<file path="config.mk">
export PLATFORM = ihp-sg13g2
export DESIGN_NAME = alu_md_control
export DESIGN_NICKNAME = d
export VERILOG_FILES = /design/src/rtl/alu_pkg.sv /design/src/rtl/alu_decode.sv /design/src/rtl/alu_md_control.sv
export SDC_FILE = /design/constraint.sdc
export NUM_CORES = 1
export LEC_CHECK = 0
export ABC_AREA = 1
export BUFFER_PORTS_ARGS = -buffer_cell sg13g2_buf_4
export CAP_MARGIN = 40
export CORE_MARGIN = 25
export CORE_UTILIZATION = 49
export CTS_CLUSTER_DIAMETER = 200
export DETAILED_ROUTE_END_ITERATION = 12
export PLACE_DENSITY = 0.76
export SLEW_MARGIN = 20
export SYNTH_ARGS = -nofsm -noshare
export SYNTH_HDL_FRONTEND = slang
export SYNTH_SLANG_ARGS = --single-unit
</file>
<file path="constraint.sdc">
create_clock -name i_clk -period 1 [get_ports i_clk]
set_input_delay 0.05 -clock i_clk [delete_from_list [all_inputs] [get_ports i_clk]]
set_output_delay 0.05 -clock i_clk [all_outputs]
set_load 0.05 [all_outputs]
</file>
<file path="src/rtl/alu_pkg.sv">
// alu_pkg: ALU codes, ALUOp classes, funct constants, M-op codes and control FSM states
package alu_pkg;
  localparam logic [3:0] ALU_AND   = 4'b0000;
  localparam logic [3:0] ALU_OR    = 4'b0001;
  localparam logic [3:0] ALU_ADD   = 4'b0010;
  localparam logic [3:0] ALU_SLL   = 4'b0011;
  localparam logic [3:0] ALU_XOR   = 4'b0100;
  localparam logic [3:0] ALU_SRL   = 4'b0101;
  localparam logic [3:0] ALU_SUB   = 4'b0110;
  localparam logic [3:0] ALU_SLT   = 4'b0111;
  localparam logic [3:0] ALU_SLTU  = 4'b1000;
  localparam logic [3:0] ALU_SRA   = 4'b1001;
  localparam logic [3:0] ALU_LUI   = 4'b1010;
  localparam logic [3:0] ALU_AUIPC = 4'b1011;
  localparam logic [2:0] OP_IL    = 3'd0;
  localparam logic [2:0] OP_B     = 3'd1;
  localparam logic [2:0] OP_R     = 3'd2;
  localparam logic [2:0] OP_I     = 3'd3;
  localparam logic [2:0] OP_LUI   = 3'd4;
  localparam logic [2:0] OP_AUIPC = 3'd5;
  localparam logic [2:0] F3_ADD = 3'd0;
  localparam logic [2:0] F3_SR  = 3'd5;
  localparam logic [6:0] F7_BASE = 7'h00;
  localparam logic [6:0] F7_M    = 7'h01;
  localparam logic [6:0] F7_ALT  = 7'h20;
  localparam logic [2:0] MD_MUL    = 3'd0;
  localparam logic [2:0] MD_MULH   = 3'd1;
  localparam logic [2:0] MD_MULHSU = 3'd2;
  localparam logic [2:0] MD_MULHU  = 3'd3;
  localparam logic [2:0] MD_DIV    = 3'd4;
  localparam logic [2:0] MD_DIVU   = 3'd5;
  localparam logic [2:0] MD_REM    = 3'd6;
  localparam logic [2:0] MD_REMU   = 3'd7;
  typedef enum logic [1:0] {IDLE, MD_BUSY, MD_DONE} state_t;
  function automatic logic [3:0] f3_op(input logic [2:0] f3);
    case (f3)
      3'd0: f3_op = ALU_ADD;
      3'd1: f3_op = ALU_SLL;
      3'd2: f3_op = ALU_SLT;
      3'd3: f3_op = ALU_SLTU;
      3'd4: f3_op = ALU_XOR;
      3'd5: f3_op = ALU_SRL;
      3'd6: f3_op = ALU_OR;
      default: f3_op = ALU_AND;
    endcase
  endfunction
endpackage

</file>
<file path="src/rtl/alu_decode.sv">
// alu_decode: combinational ALUOp/funct3/funct7 to ALU code, M-op and illegal flag
module alu_decode import alu_pkg::*; (
  input  logic [2:0] i_ALUOp,
  input  logic [2:0] i_Funct3,
  input  logic [6:0] i_Funct7,
  output logic [3:0] o_ctl,
  output logic [2:0] o_md_op,
  output logic       o_is_md,
  output logic       o_illegal
);
  always_comb begin
    o_ctl = ALU_ADD;
    o_md_op = 3'd0;
    o_is_md = 1'b0;
    o_illegal = 1'b0;
    case (i_ALUOp)
      OP_IL: o_ctl = ALU_ADD;
      OP_B: o_ctl = ALU_SUB;
      OP_LUI: o_ctl = ALU_LUI;
      OP_AUIPC: o_ctl = ALU_AUIPC;
      OP_R:
        if (i_Funct7 == F7_BASE) o_ctl = f3_op(i_Funct3);
        else if (i_Funct7 == F7_ALT && i_Funct3 == F3_ADD) o_ctl = ALU_SUB;
        else if (i_Funct7 == F7_ALT && i_Funct3 == F3_SR) o_ctl = ALU_SRA;
        else if (i_Funct7 == F7_M) begin
          o_is_md = 1'b1;
          o_md_op = i_Funct3;
        end
        else o_illegal = 1'b1;
      OP_I:
        if (i_Funct3 != F3_SR || i_Funct7 == F7_BASE) o_ctl = f3_op(i_Funct3);
        else if (i_Funct7 == F7_ALT) o_ctl = ALU_SRA;
        else o_illegal = 1'b1;
      default: o_illegal = 1'b1;
    endcase
  end
endmodule

</file>
<file path="src/rtl/alu_md_control.sv">
// alu_md_control: registered ALU decode with MUL/DIV occupancy FSM and stall control
module alu_md_control import alu_pkg::*; #(
  parameter int MUL_LAT = 3,
  parameter int DIV_LAT = 33,
  parameter int CNT_W = 6
) (
  input  logic       i_clk,
  input  logic       i_rst,
  input  logic       i_valid,
  input  logic       i_flush,
  input  logic [2:0] i_ALUOp,
  input  logic [2:0] i_Funct3,
  input  logic [6:0] i_Funct7,
  output logic [3:0] o_ALUControlLines,
  output logic [2:0] o_MDOp,
  output logic       o_valid,
  output logic       o_md_start,
  output logic       o_md_done,
  output logic       o_stall,
  output logic       o_illegal
);
  localparam logic [CNT_W-1:0] MUL_CNT = CNT_W'(MUL_LAT - 1);
  localparam logic [CNT_W-1:0] DIV_CNT = CNT_W'(DIV_LAT - 1);
  state_t r_state;
  logic [CNT_W-1:0] r_cnt;
  logic [3:0] w_ctl;
  logic [2:0] w_md_op;
  logic w_is_md, w_illegal;
  alu_decode u_dec (
    .i_ALUOp(i_ALUOp),
    .i_Funct3(i_Funct3),
    .i_Funct7(i_Funct7),
    .o_ctl(w_ctl),
    .o_md_op(w_md_op),
    .o_is_md(w_is_md),
    .o_illegal(w_illegal)
  );
  always_ff @(posedge i_clk) begin
    if (i_rst) begin
      r_state <= IDLE;
      r_cnt <= '0;
      o_valid <= 1'b0;
      o_md_start <= 1'b0;
      o_md_done <= 1'b0;
      o_stall <= 1'b0;
      o_illegal <= 1'b0;
      o_ALUControlLines <= ALU_ADD;
      o_MDOp <= 3'd0;
    end else if (i_flush) begin
      r_state <= IDLE;
      r_cnt <= '0;
      o_valid <= 1'b0;
      o_md_start <= 1'b0;
      o_md_done <= 1'b0;
      o_stall <= 1'b0;
      o_illegal <= 1'b0;
    end else begin
      o_md_start <= 1'b0;
      o_md_done <= 1'b0;
      if (r_state == MD_BUSY) begin
        if (r_cnt == '0) begin
          r_state <= MD_DONE;
          o_md_done <= 1'b1;
          o_stall <= 1'b0;
        end else r_cnt <= r_cnt - 1'b1;
      end else if (i_valid) begin
        r_state <= w_is_md ? MD_BUSY : IDLE;
        r_cnt <= w_is_md ? (w_md_op[2] ? DIV_CNT : MUL_CNT) : '0;
        o_valid <= 1'b1;
        o_md_start <= w_is_md;
        o_stall <= w_is_md;
        o_illegal <= w_illegal;
        o_ALUControlLines <= w_ctl;
        o_MDOp <= w_md_op;
      end else begin
        r_state <= IDLE;
        o_valid <= 1'b0;
      end
    end
  end
endmodule
</file>
==> results of run 1 <==
[timing repair]
item                       4_1_cts  5_1_grt
pin swaps                        0        8
gates resized for setup          0        7
setup buffers                    2        5
cloned                           0        0
setup endpoints to repair        1       14
[critical path, stage by stage (launching register included)]
cell      delay (ns)
dfrbpq_2        0.20
nor3_2          0.12
nand2_2         0.08
nor2_2          0.10
nand2_2         0.07
nand2_2         0.06
nand3_1         0.11
a21oi_2         0.10
[report_power, final]
group | total (mW) | switching, mW | internal [mW]
clock | 0.261 | 0.162 | 0.0995
sequential | 1.11 | 0.00802 | 1.10
combinational | 0.202 | 0.120 | 0.0821
[worst paths after layout]
check | start | to | slack (ns) | cells after the start
setup / recovery | r_cnt[1]$_SDFFE_PP0P_ | r_cnt[2]$_SDFFE_PP0P_ | 0.02 | 7
hold / removal | i_Funct3[0] | o_MDOp[0]$_SDFFE_PP0P_ | 0.06 | 3
setup reg to reg | r_cnt[1]$_SDFFE_PP0P_ | r_cnt[2]$_SDFFE_PP0P_ | 0.02 | 7
hold reg to reg | r_cnt[3]$_SDFFE_PP0P_ | r_cnt[3]$_SDFFE_PP0P_ | 0.32 | 2
[state kept, by name (all words and copies together) (netlist names)]
register / cells
r_cnt: 6
o_ALUControlLines: 4
o_MDOp: 3
r_state: 2
o_illegal: 1
o_md_done: 1
o_md_start: 1
o_stall: 1
o_valid: 1
[per-layer routing]
layer,vias to the layer above,global-route usage,share of wire
Metal3,45,0.0730,0.40
Metal2,538,0.136,0.56
Metal5,-,0,0
Metal1,681,-,-
Metal4,0,0.00269,0.037
[logic make-up after synthesis]
logic type      Yosys count  share of synthesized area
other cells               1                    0.00322
compound gates           26                      0.108
xor+xnor                  2                     0.0129
flops                    20                      0.434
buf+inv                  22                     0.0587
simple gates            100                      0.383
[per-stage QoR]
step	instances	worst slack, ns	TNS [ns]
floorplan	190	0.101	0
global placement	224	0.0510	0
detailed placement	224	-0.0120	-0.0120
CTS	231	0.00801	0
global route	236	-0.0460	-0.110
finish	236	0.0239	0
[layout make-up]
cell class	instances	area share
multi-input cells	128	0.387
flip-flops and latches	20	0.333
repair buffers	41	0.171
tie cells	20	0.0491
inverters	22	0.0448
clock buffers	5	0.0153
[synthesized netlist by cell type]
master and count:
a21oi_1 13, a21oi_2 1, a22oi_1 1, dfrbpq_1 20
inv_1 19, inv_2 1, inv_4 2, nand2_1 29
nand2_2 4, nand2b_1 1, nand3_1 17, nand3b_1 3
nand4_1 1, nor2_1 22, nor2_2 10, nor2b_1 6
nor2b_2 1, nor3_1 5, nor3_2 1, o21ai_1 11
tiehi 1, xnor2_1 2
==> impl_metrics.py, run 1 <==
metrics = {
    "floorplan": {
        "start_util": 0.522,
        "tap-cell-count": 0,
        "ios": 29,
        "row_count": 17,
        "die_x_um": 118,
        "core-area_um2": 4320,
        "dieArea_um2": 13900,
        "die_height_um": 118,
    },
    "flow_run": {
        "drv_cap": 0,
    },
    "finish": {
        "seq_area_um2": 983,
        "final_cell_mix": "29 x nand2_1, 28 x buf_4, 21 x nor2_1, 20 x tiehi, 19 x inv_1",
        "final_nets": 255,
        "final_util": 0.685,
        "fillers": 236,
        "multiInputGateArea_um2": 1140,
        "final_common_cell": "nand2_1",
        "syn_to_final_growth_pct": 31.1,
        "drive_gt1_frac": 0.254,
        "diodes": 0,
        "stdcell_area_um2": 2960,
    },
    "sta": {
        "timing.final.crit_period_ns": 0.976,
        "fin_skew_ns": 0.00723,
        "rsz0062_at_grt": "true",
        "whs_ns": 0.0621,
        "finalSetupViolCount": 0,
        "slew_viol_final": 0,
        "fanout_violations": 0,
        "tightest_slew_ns": 0.194,
        "hold_violations": 0,
        "timing.fmax_mhz": 1020,
        "relSlewSlack": 0.922,
        "min_period_over_period": 0.976,
    },
    "clock_tree": {
        "root_buffer": "buf_2",
        "cts_tree": "built",
        "cts.sinks": 20,
        "htree_levels": 2,
        "cts_hold_buffers": 0,
        "cts.path.max_buffers": 2,
        "clock_latency_ns": 0.19,
        "clk_pin_slew_ns": 0.06,
        "cts_buffers": 5,
    },
    "route": {
        "drc": 0,
        "wl_mm": 4.79,
        "metal2Wirelength_mm": 2.70,
        "viasPerCell": 5.36,
        "wl_per_cell_um": 20.3,
        "dr.pass1.iters": 4,
        "drt_iter0_markers": 123,
        "routed-wl-metal4_um": 178,
        "ant_nets": 0,
        "vias": 1264,
        "metal3_length_mm": 1.91,
    },
    "global_route": {
        "overflow": 0,
        "grt_start_max_net_pins": 9,
        "grt_pass1_wl_mm": 7.99,
        "track_usage": 0.0509,
        "antenna_found_initial": 0,
        "grt_pass1_vias": 1278,
    },
    "placed_design": {
        "place_hpwl_mm": 4.00,
        "place_congestion": 0.553,
        "io_buffer_count": 28,
        "placed_area_um2": 2840,
    },
    "pwr": {
        "power.total_mw": 1.57,
        "ir_drop_uv": 8360,
        "powerDensity_nw_per_um2": 531,
        "leakage_nw": 99.2,
    },
    "yosys": {
        "syn_inst": 171,
        "synth.yosys.seq_area_share": 0.434,
        "synth_top_area_frac": 0.434,
        "avgSynthCellArea_um2": 13.2,
        "synth_cell_types": 22,
        "synth-seq-cells": 20,
        "yosys-top-cells-area": "dfrbpq_1 43%, nand2_1 9.3%, nor2_1 7.1%",
        "yosys.area.top_type": "dfrbpq_1",
        "synth_area_um2": 2260,
        "ys_warn_count": 1,
    },
    "critical_path": {
        "cp_max_fo": 5,
        "required_ns": 1.06,
        "path_class": "reg -> reg",
        "cp-start-kind": "flip-flop",
        "worstSetupEndpointType": "flip-flop",
        "arrival_ns": 1.03,
    },
    "worst_hold_path": {
        "hp-class": "in -> reg",
    },
    "outcome": {
        "outcome": "complete, no violations",
    },
}
Note: power is estimated with default switching activity, not from simulation.
==> run 2, diff against run 1 <==
Settings changed: ABC_AREA 1 to unset, PLACE_DENSITY 0.76 to 0.77.
==> impl_metrics.py, run 2 <==
metrics = {
    "outcome": {
        "outcome": "complete, but fails checks",
        "violations": "negative setup slack",
    },
    "floorplan": {
        "start_util": 0.507,
        "core-area_um2": 4190,
        "die_height_um": 116,
        "ios": 29,
        "dieArea_um2": 13400,
        "die_x_um": 116,
        "tap-cell-count": 0,
        "row_count": 17,
    },
    "sta": {
        "setup_tns_ns": -0.0668,
        "slew_viol_final": 0,
        "relSlewSlack": 0.917,
        "hold_violations": 0,
        "fanout_violations": 0,
        "whs_ns": 0.0418,
        "rsz0062_at_grt": "true",
        "tightest_slew_ns": 0.207,
        "timing.final.crit_period_ns": 1.03,
        "fin_ws_ns": -0.0283,
        "timing.fmax_mhz": 973,
        "min_period_over_period": 1.03,
        "fin_skew_ns": 0.00822,
        "finalSetupViolCount": 4,
    },
    "clock_tree": {
        "root_buffer": "buf_2",
        "clk_pin_slew_ns": 0.06,
        "clock_latency_ns": 0.20,
        "cts.sinks": 20,
        "cts_tree": "built",
        "cts.path.max_buffers": 2,
        "cts_buffers": 5,
        "htree_levels": 2,
    },
    "worst_hold_path": {
        "hp-class": "in -> reg",
    },
    "critical_path": {
        "cp_common_cell": "buf_2",
        "path_buf_inv": 2,
        "crit_slowest_cell": "nor4_2",
        "cp_max_fo": 4,
        "arrival_ns": 1.11,
        "crit_chain": "or2_1 > nor4_2 > buf_2 > buf_2 > a21oi_2 > nand2_1 > a21oi_1",
        "cp-start-kind": "flip-flop",
        "cp_slowest_stage_delay_ns": 0.21,
        "worstSetupEndpointType": "flip-flop",
        "required_ns": 1.08,
        "path_class": "reg -> reg",
        "critPathTopFamily": "simple AND/OR/NAND/NOR gates",
    },
    "yosys": {
        "synth_area_um2": 2130,
        "synthTopCellsByCount": "20 x a21oi_1, 20 x dfrbpq_1, 18 x nor2_1",
        "yosys-top-cells-area": "dfrbpq_1 46%, a21oi_1 8.5%, nor2_1 6.1%",
        "synth-seq-cells": 20,
        "avgSynthCellArea_um2": 14.8,
        "synth_ff_type": "dfrbpq_1",
        "yosys.area.top_type": "dfrbpq_1",
        "synth.yosys.seq_area_share": 0.460,
        "syn_inst": 144,
        "synth_top_area_frac": 0.460,
        "ys_warn_count": 1,
        "synth_cell_types": 27,
    },
    "route": {
        "ant_nets": 0,
        "wl_mm": 4.79,
        "vias": 1231,
        "wl_per_cell_um": 22.1,
        "viasPerCell": 5.67,
        "drc": 0,
        "dr.pass1.iters": 5,
        "drt_iter0_markers": 66,
    },
    "finish": {
        "stdcell_area_um2": 2910,
        "final_util": 0.694,
        "top_register": "r_cnt",
        "seq_area_um2": 985,
        "largest_register_ffs": 6,
        "drive_gt1_frac": 0.226,
        "fillers": 217,
        "multiInputGateArea_um2": 1080,
        "final_cell_mix": "29 x buf_4, 22 x buf_1, 20 x tiehi, 18 x a21oi_1",
        "diodes": 0,
        "final_nets": 236,
        "top_regs": "r_cnt: 6 flops, o_ALUControlLines: 4 flops, o_MDOp: 3 flops",
        "final_common_cell": "buf_4",
        "syn_to_final_growth_pct": 36.8,
    },
    "placed_design": {
        "place_hpwl_mm": 3.74,
        "placed_area_um2": 2710,
        "io_buffer_count": 28,
        "place_congestion": 0.508,
    },
    "pwr": {
        "ir_drop_uv": 3640,
        "powerDensity_nw_per_um2": 523,
        "leakage_nw": 97.0,
    },
    "global_route": {
        "overflow": 0,
        "grt_pass1_vias": 1227,
        "grt_start_max_net_pins": 9,
        "grt_pass1_wl_mm": 7.38,
        "antenna_found_initial": 0,
        "track_usage": 0.0485,
    },
    "flow_run": {
        "drv_cap": 0,
    },
}
==> run 2: cell types whose count changed after synthesis, moves of 3 or more <==
cell / delta
or2_1: +3
nand3_1: -14
nand2_2: -4
nand2_1: -19
a22oi_1: +5
nor2_2: -10
buf_2: +3
inv_1: -11
nor4_1: +4
a21oi_1: +7
nand2b_1: +5
nor2_1: -4
==> run 2: through the flow <==
stage	power (mW)	cells	setup slack (ns)
finish	1.52	217	-0.0283
global route	1.58	217	-0.113
CTS	1.53	203	0.00493
detailed placement	1.27	197	-0.0168
global placement	1.26	197	0.0503
floorplan	1.19	163	0.0867
==> run 2: worst paths after layout <==
path,start,end,slack [ns],cells past startpoint
min reg2reg,o_valid$_SDFFE_PP0N_,o_valid$_SDFFE_PP0N_,0.31,2
max,r_cnt[1]$_SDFFE_PP0P_,r_cnt[5]$_SDFFE_PP0P_,-0.03,7
max reg2reg,r_cnt[1]$_SDFFE_PP0P_,r_cnt[5]$_SDFFE_PP0P_,-0.03,7
min,i_ALUOp[1],o_illegal$_SDFFE_PP0P_,0.04,3
==> run 2: logic make-up (layout without fill, tap and decap cells) <==
family,after synthesis,count (layout),share of synthesized area
AOI/OAI and AO/OA,42,42,0.193
xor gates and xnor gates,1,1,0.00682
buffers and inverters,13,67,0.0401
DFF,20,20,0.460
muxes,1,1,0.00853
other,1,20,0.00341
and+or+nand+nor,66,66,0.288
==> run 2: final cells by class <==
cell class / instances / share of cell area
multi-input combinational: 110 / 0.370
inverter: 8 / 0.0150
sequential: 20 / 0.338
clock buffer: 5 / 0.0156
timing repair buffer: 54 / 0.211
tie: 20 / 0.0498
==> run 2: worst register-to-register path, delay by kind of cell (launching register included) <==
family                 cells  stage delay, ns
AO/OA/AOI/OAI              2            0.10
flip-flops                 1            0.20
AND/OR/NAND/NOR            3            0.38
buffers and inverters      2            0.22
==> run 2: metal layers <==
layer	routed length, um	vias to the layer above	track usage	part of all wire
Metal1	-	649	-	-
Metal2	2500	543	0.118	0.52
Metal3	2090	39	0.0799	0.44
Metal4	200	0	0	0.042
Metal5	0	-	0	0
==> run 2: report_power, final <==
group	total, mW	internal [mW]	switching [mW]
sequential	1.09	1.08	0.00393
combinational	0.166	0.0724	0.0937
clock	0.271	0.0996	0.171
total	1.52	1.25	0.269
==> run 2: what timing repair did <==
item | CTS | global route
setup buffers | 0 | 14
setup endpoints to repair | 2 | 15
endpoints found under the hold margin | 1 | 0
hold buffers | 1 | 0
resized for setup | 1 | 8
pin swaps | 0 | 5
==> run 3, diff against run 2 <==
Settings changed: RECOVER_POWER set to 25.
==> impl_metrics.py, run 3 (synthesis gave the netlist of run 2 again) <==
metrics = {
    "finish": {
        "drive_gt1_frac": 0.203,
        "top_register": "r_cnt",
        "final_common_cell": "buf_1",
        "largest_register_ffs": 6,
        "final_cell_mix": "27 x buf_1, 24 x buf_4, 20 x tiehi, 18 x a21oi_1",
        "top_regs": "r_cnt: 6 flops, o_ALUControlLines: 4 flops, o_MDOp: 3 flops",
        "syn_to_final_growth_pct": 35.1,
        "fillers": 220,
        "final_nets": 236,
        "diodes": 0,
    },
    "floorplan": {
        "die_height_um": 116,
        "tap-cell-count": 0,
        "row_count": 17,
        "core-area_um2": 4190,
        "die_x_um": 116,
        "start_util": 0.507,
        "dieArea_um2": 13400,
        "ios": 29,
    },
    "global_route": {
        "overflow": 0,
        "grt_pass1_vias": 1227,
        "antenna_found_initial": 0,
        "grt_pass1_wl_mm": 7.38,
        "grt_start_max_net_pins": 9,
        "track_usage": 0.0485,
    },
    "sta": {
        "whs_ns": 0.0427,
        "min_period_over_period": 1.03,
        "fin_skew_ns": 0.00837,
        "slew_viol_final": 0,
        "timing.final.crit_period_ns": 1.03,
        "hold_violations": 0,
        "timing.fmax_mhz": 975,
        "setup_tns_ns": -0.0672,
        "relSlewSlack": 0.912,
        "finalSetupViolCount": 4,
        "rsz0062_at_grt": "true",
        "tightest_slew_ns": 0.222,
        "fin_ws_ns": -0.0256,
        "fanout_violations": 0,
    },
    "clock_tree": {
        "cts_buffers": 5,
        "cts.path.max_buffers": 2,
        "htree_levels": 2,
        "clk_pin_slew_ns": 0.06,
        "root_buffer": "buf_2",
        "cts.sinks": 20,
        "cts_tree": "built",
        "clock_latency_ns": 0.20,
    },
    "critical_path": {
        "cp_common_cell": "buf_2",
        "cp-start-kind": "flip-flop",
        "path_class": "reg -> reg",
        "cp_max_fo": 4,
        "arrival_ns": 1.10,
        "required_ns": 1.08,
        "cp_slowest_stage_delay_ns": 0.21,
        "path_buf_inv": 2,
        "critPathTopFamily": "simple AND/OR/NAND/NOR gates",
        "worstSetupEndpointType": "flip-flop",
        "crit_slowest_cell": "nor4_2",
        "crit_chain": "or2_1 > nor4_2 > buf_2 > buf_2 > a21oi_2 > nand2_1 > a21oi_1",
    },
    "outcome": {
        "violations": "negative setup slack",
        "outcome": "complete, but fails checks",
    },
    "route": {
        "wl_per_cell_um": 22.1,
        "drc": 0,
        "vias": 1231,
        "wl_mm": 4.80,
        "drt_iter0_markers": 63,
        "ant_nets": 0,
        "viasPerCell": 5.67,
        "dr.pass1.iters": 4,
    },
    "placed_design": {
        "place_hpwl_mm": 3.74,
        "place_congestion": 0.508,
        "io_buffer_count": 28,
    },
    "pwr": {
        "ir_drop_uv": 3640,
        "leakage_nw": 98.1,
        "powerDensity_nw_per_um2": 529,
    },
    "worst_hold_path": {
        "hp-class": "in -> reg",
    },
    "flow_run": {
        "drv_cap": 0,
    },
}
==> run 3: cell type report <==
class                      count  area (um2)  area share
multi-input combinational    110        1080       0.375
sequential                    20         985       0.343
timing repair buffer          54         579       0.201
tie                           20         145      0.0505
clock buffer                   5        45.4      0.0158
inverter                       8        43.5      0.0151
==> run 3: metal layers <==
| layer | global-route usage | wire [um] | vias up | share of wire |
|---|---|---|---|---|
| Metal5 | 0 | 0 | - | 0 |
| Metal4 | 0 | 168 | 0 | 0.035 |
| Metal3 | 0.0799 | 2100 | 35 | 0.44 |
| Metal2 | 0.118 | 2530 | 548 | 0.53 |
| Metal1 | - | - | 648 | - |
==> run 3: power breakdown <==
part	switching [mW]	internal (mW)
combinational	0.0939	0.0714
sequential	0.00378	1.08
clock	0.170	0.0995
==> run 3: final timing paths <==
path | from | to | slack [ns] | cells past startpoint
worst min register to register | o_valid$_SDFFE_PP0N_ | o_valid$_SDFFE_PP0N_ | 0.31 | 2
worst max-delay path | r_cnt[1]$_SDFFE_PP0P_ | r_cnt[5]$_SDFFE_PP0P_ | -0.03 | 7
worst max register to register | r_cnt[1]$_SDFFE_PP0P_ | r_cnt[5]$_SDFFE_PP0P_ | -0.03 | 7
worst min-delay path | i_ALUOp[1] | o_illegal$_SDFFE_PP0P_ | 0.04 | 3
==> run 3: worst register-to-register path, delay by kind of cell (launching register included) <==
kind	cells	stage delay [ns]
and+or+nand+nor	3	0.38
buffers and inverters	2	0.22
DFF	1	0.20
AOI/OAI and AO/OA	2	0.10
==> run 3: repair_timing <==
item / 4_1_cts / 5_1_grt
hold buffers: 1 / 0
setup buffers: 0 / 14
endpoints found under the setup margin: 2 / 15
gates resized for setup: 1 / 8
endpoints found under the hold margin: 1 / 0
pin swaps: 0 / 5
==> run 3: stage by stage <==
stage | cell area, um2 | setup slack [ns] | std cells | power (mW) | util
finish | 2880 | -0.0256 | 217 | 1.52 | 0.686
global route | 2880 | -0.113 | 217 | 1.58 | 0.686
CTS | 2780 | 0.00493 | 203 | 1.53 | 0.662
detailed placement | 2710 | -0.0168 | 197 | 1.27 | 0.646
global placement | 2710 | 0.0503 | 197 | 1.26 | 0.646
floorplan | 2270 | 0.0867 | 163 | 1.19 | -
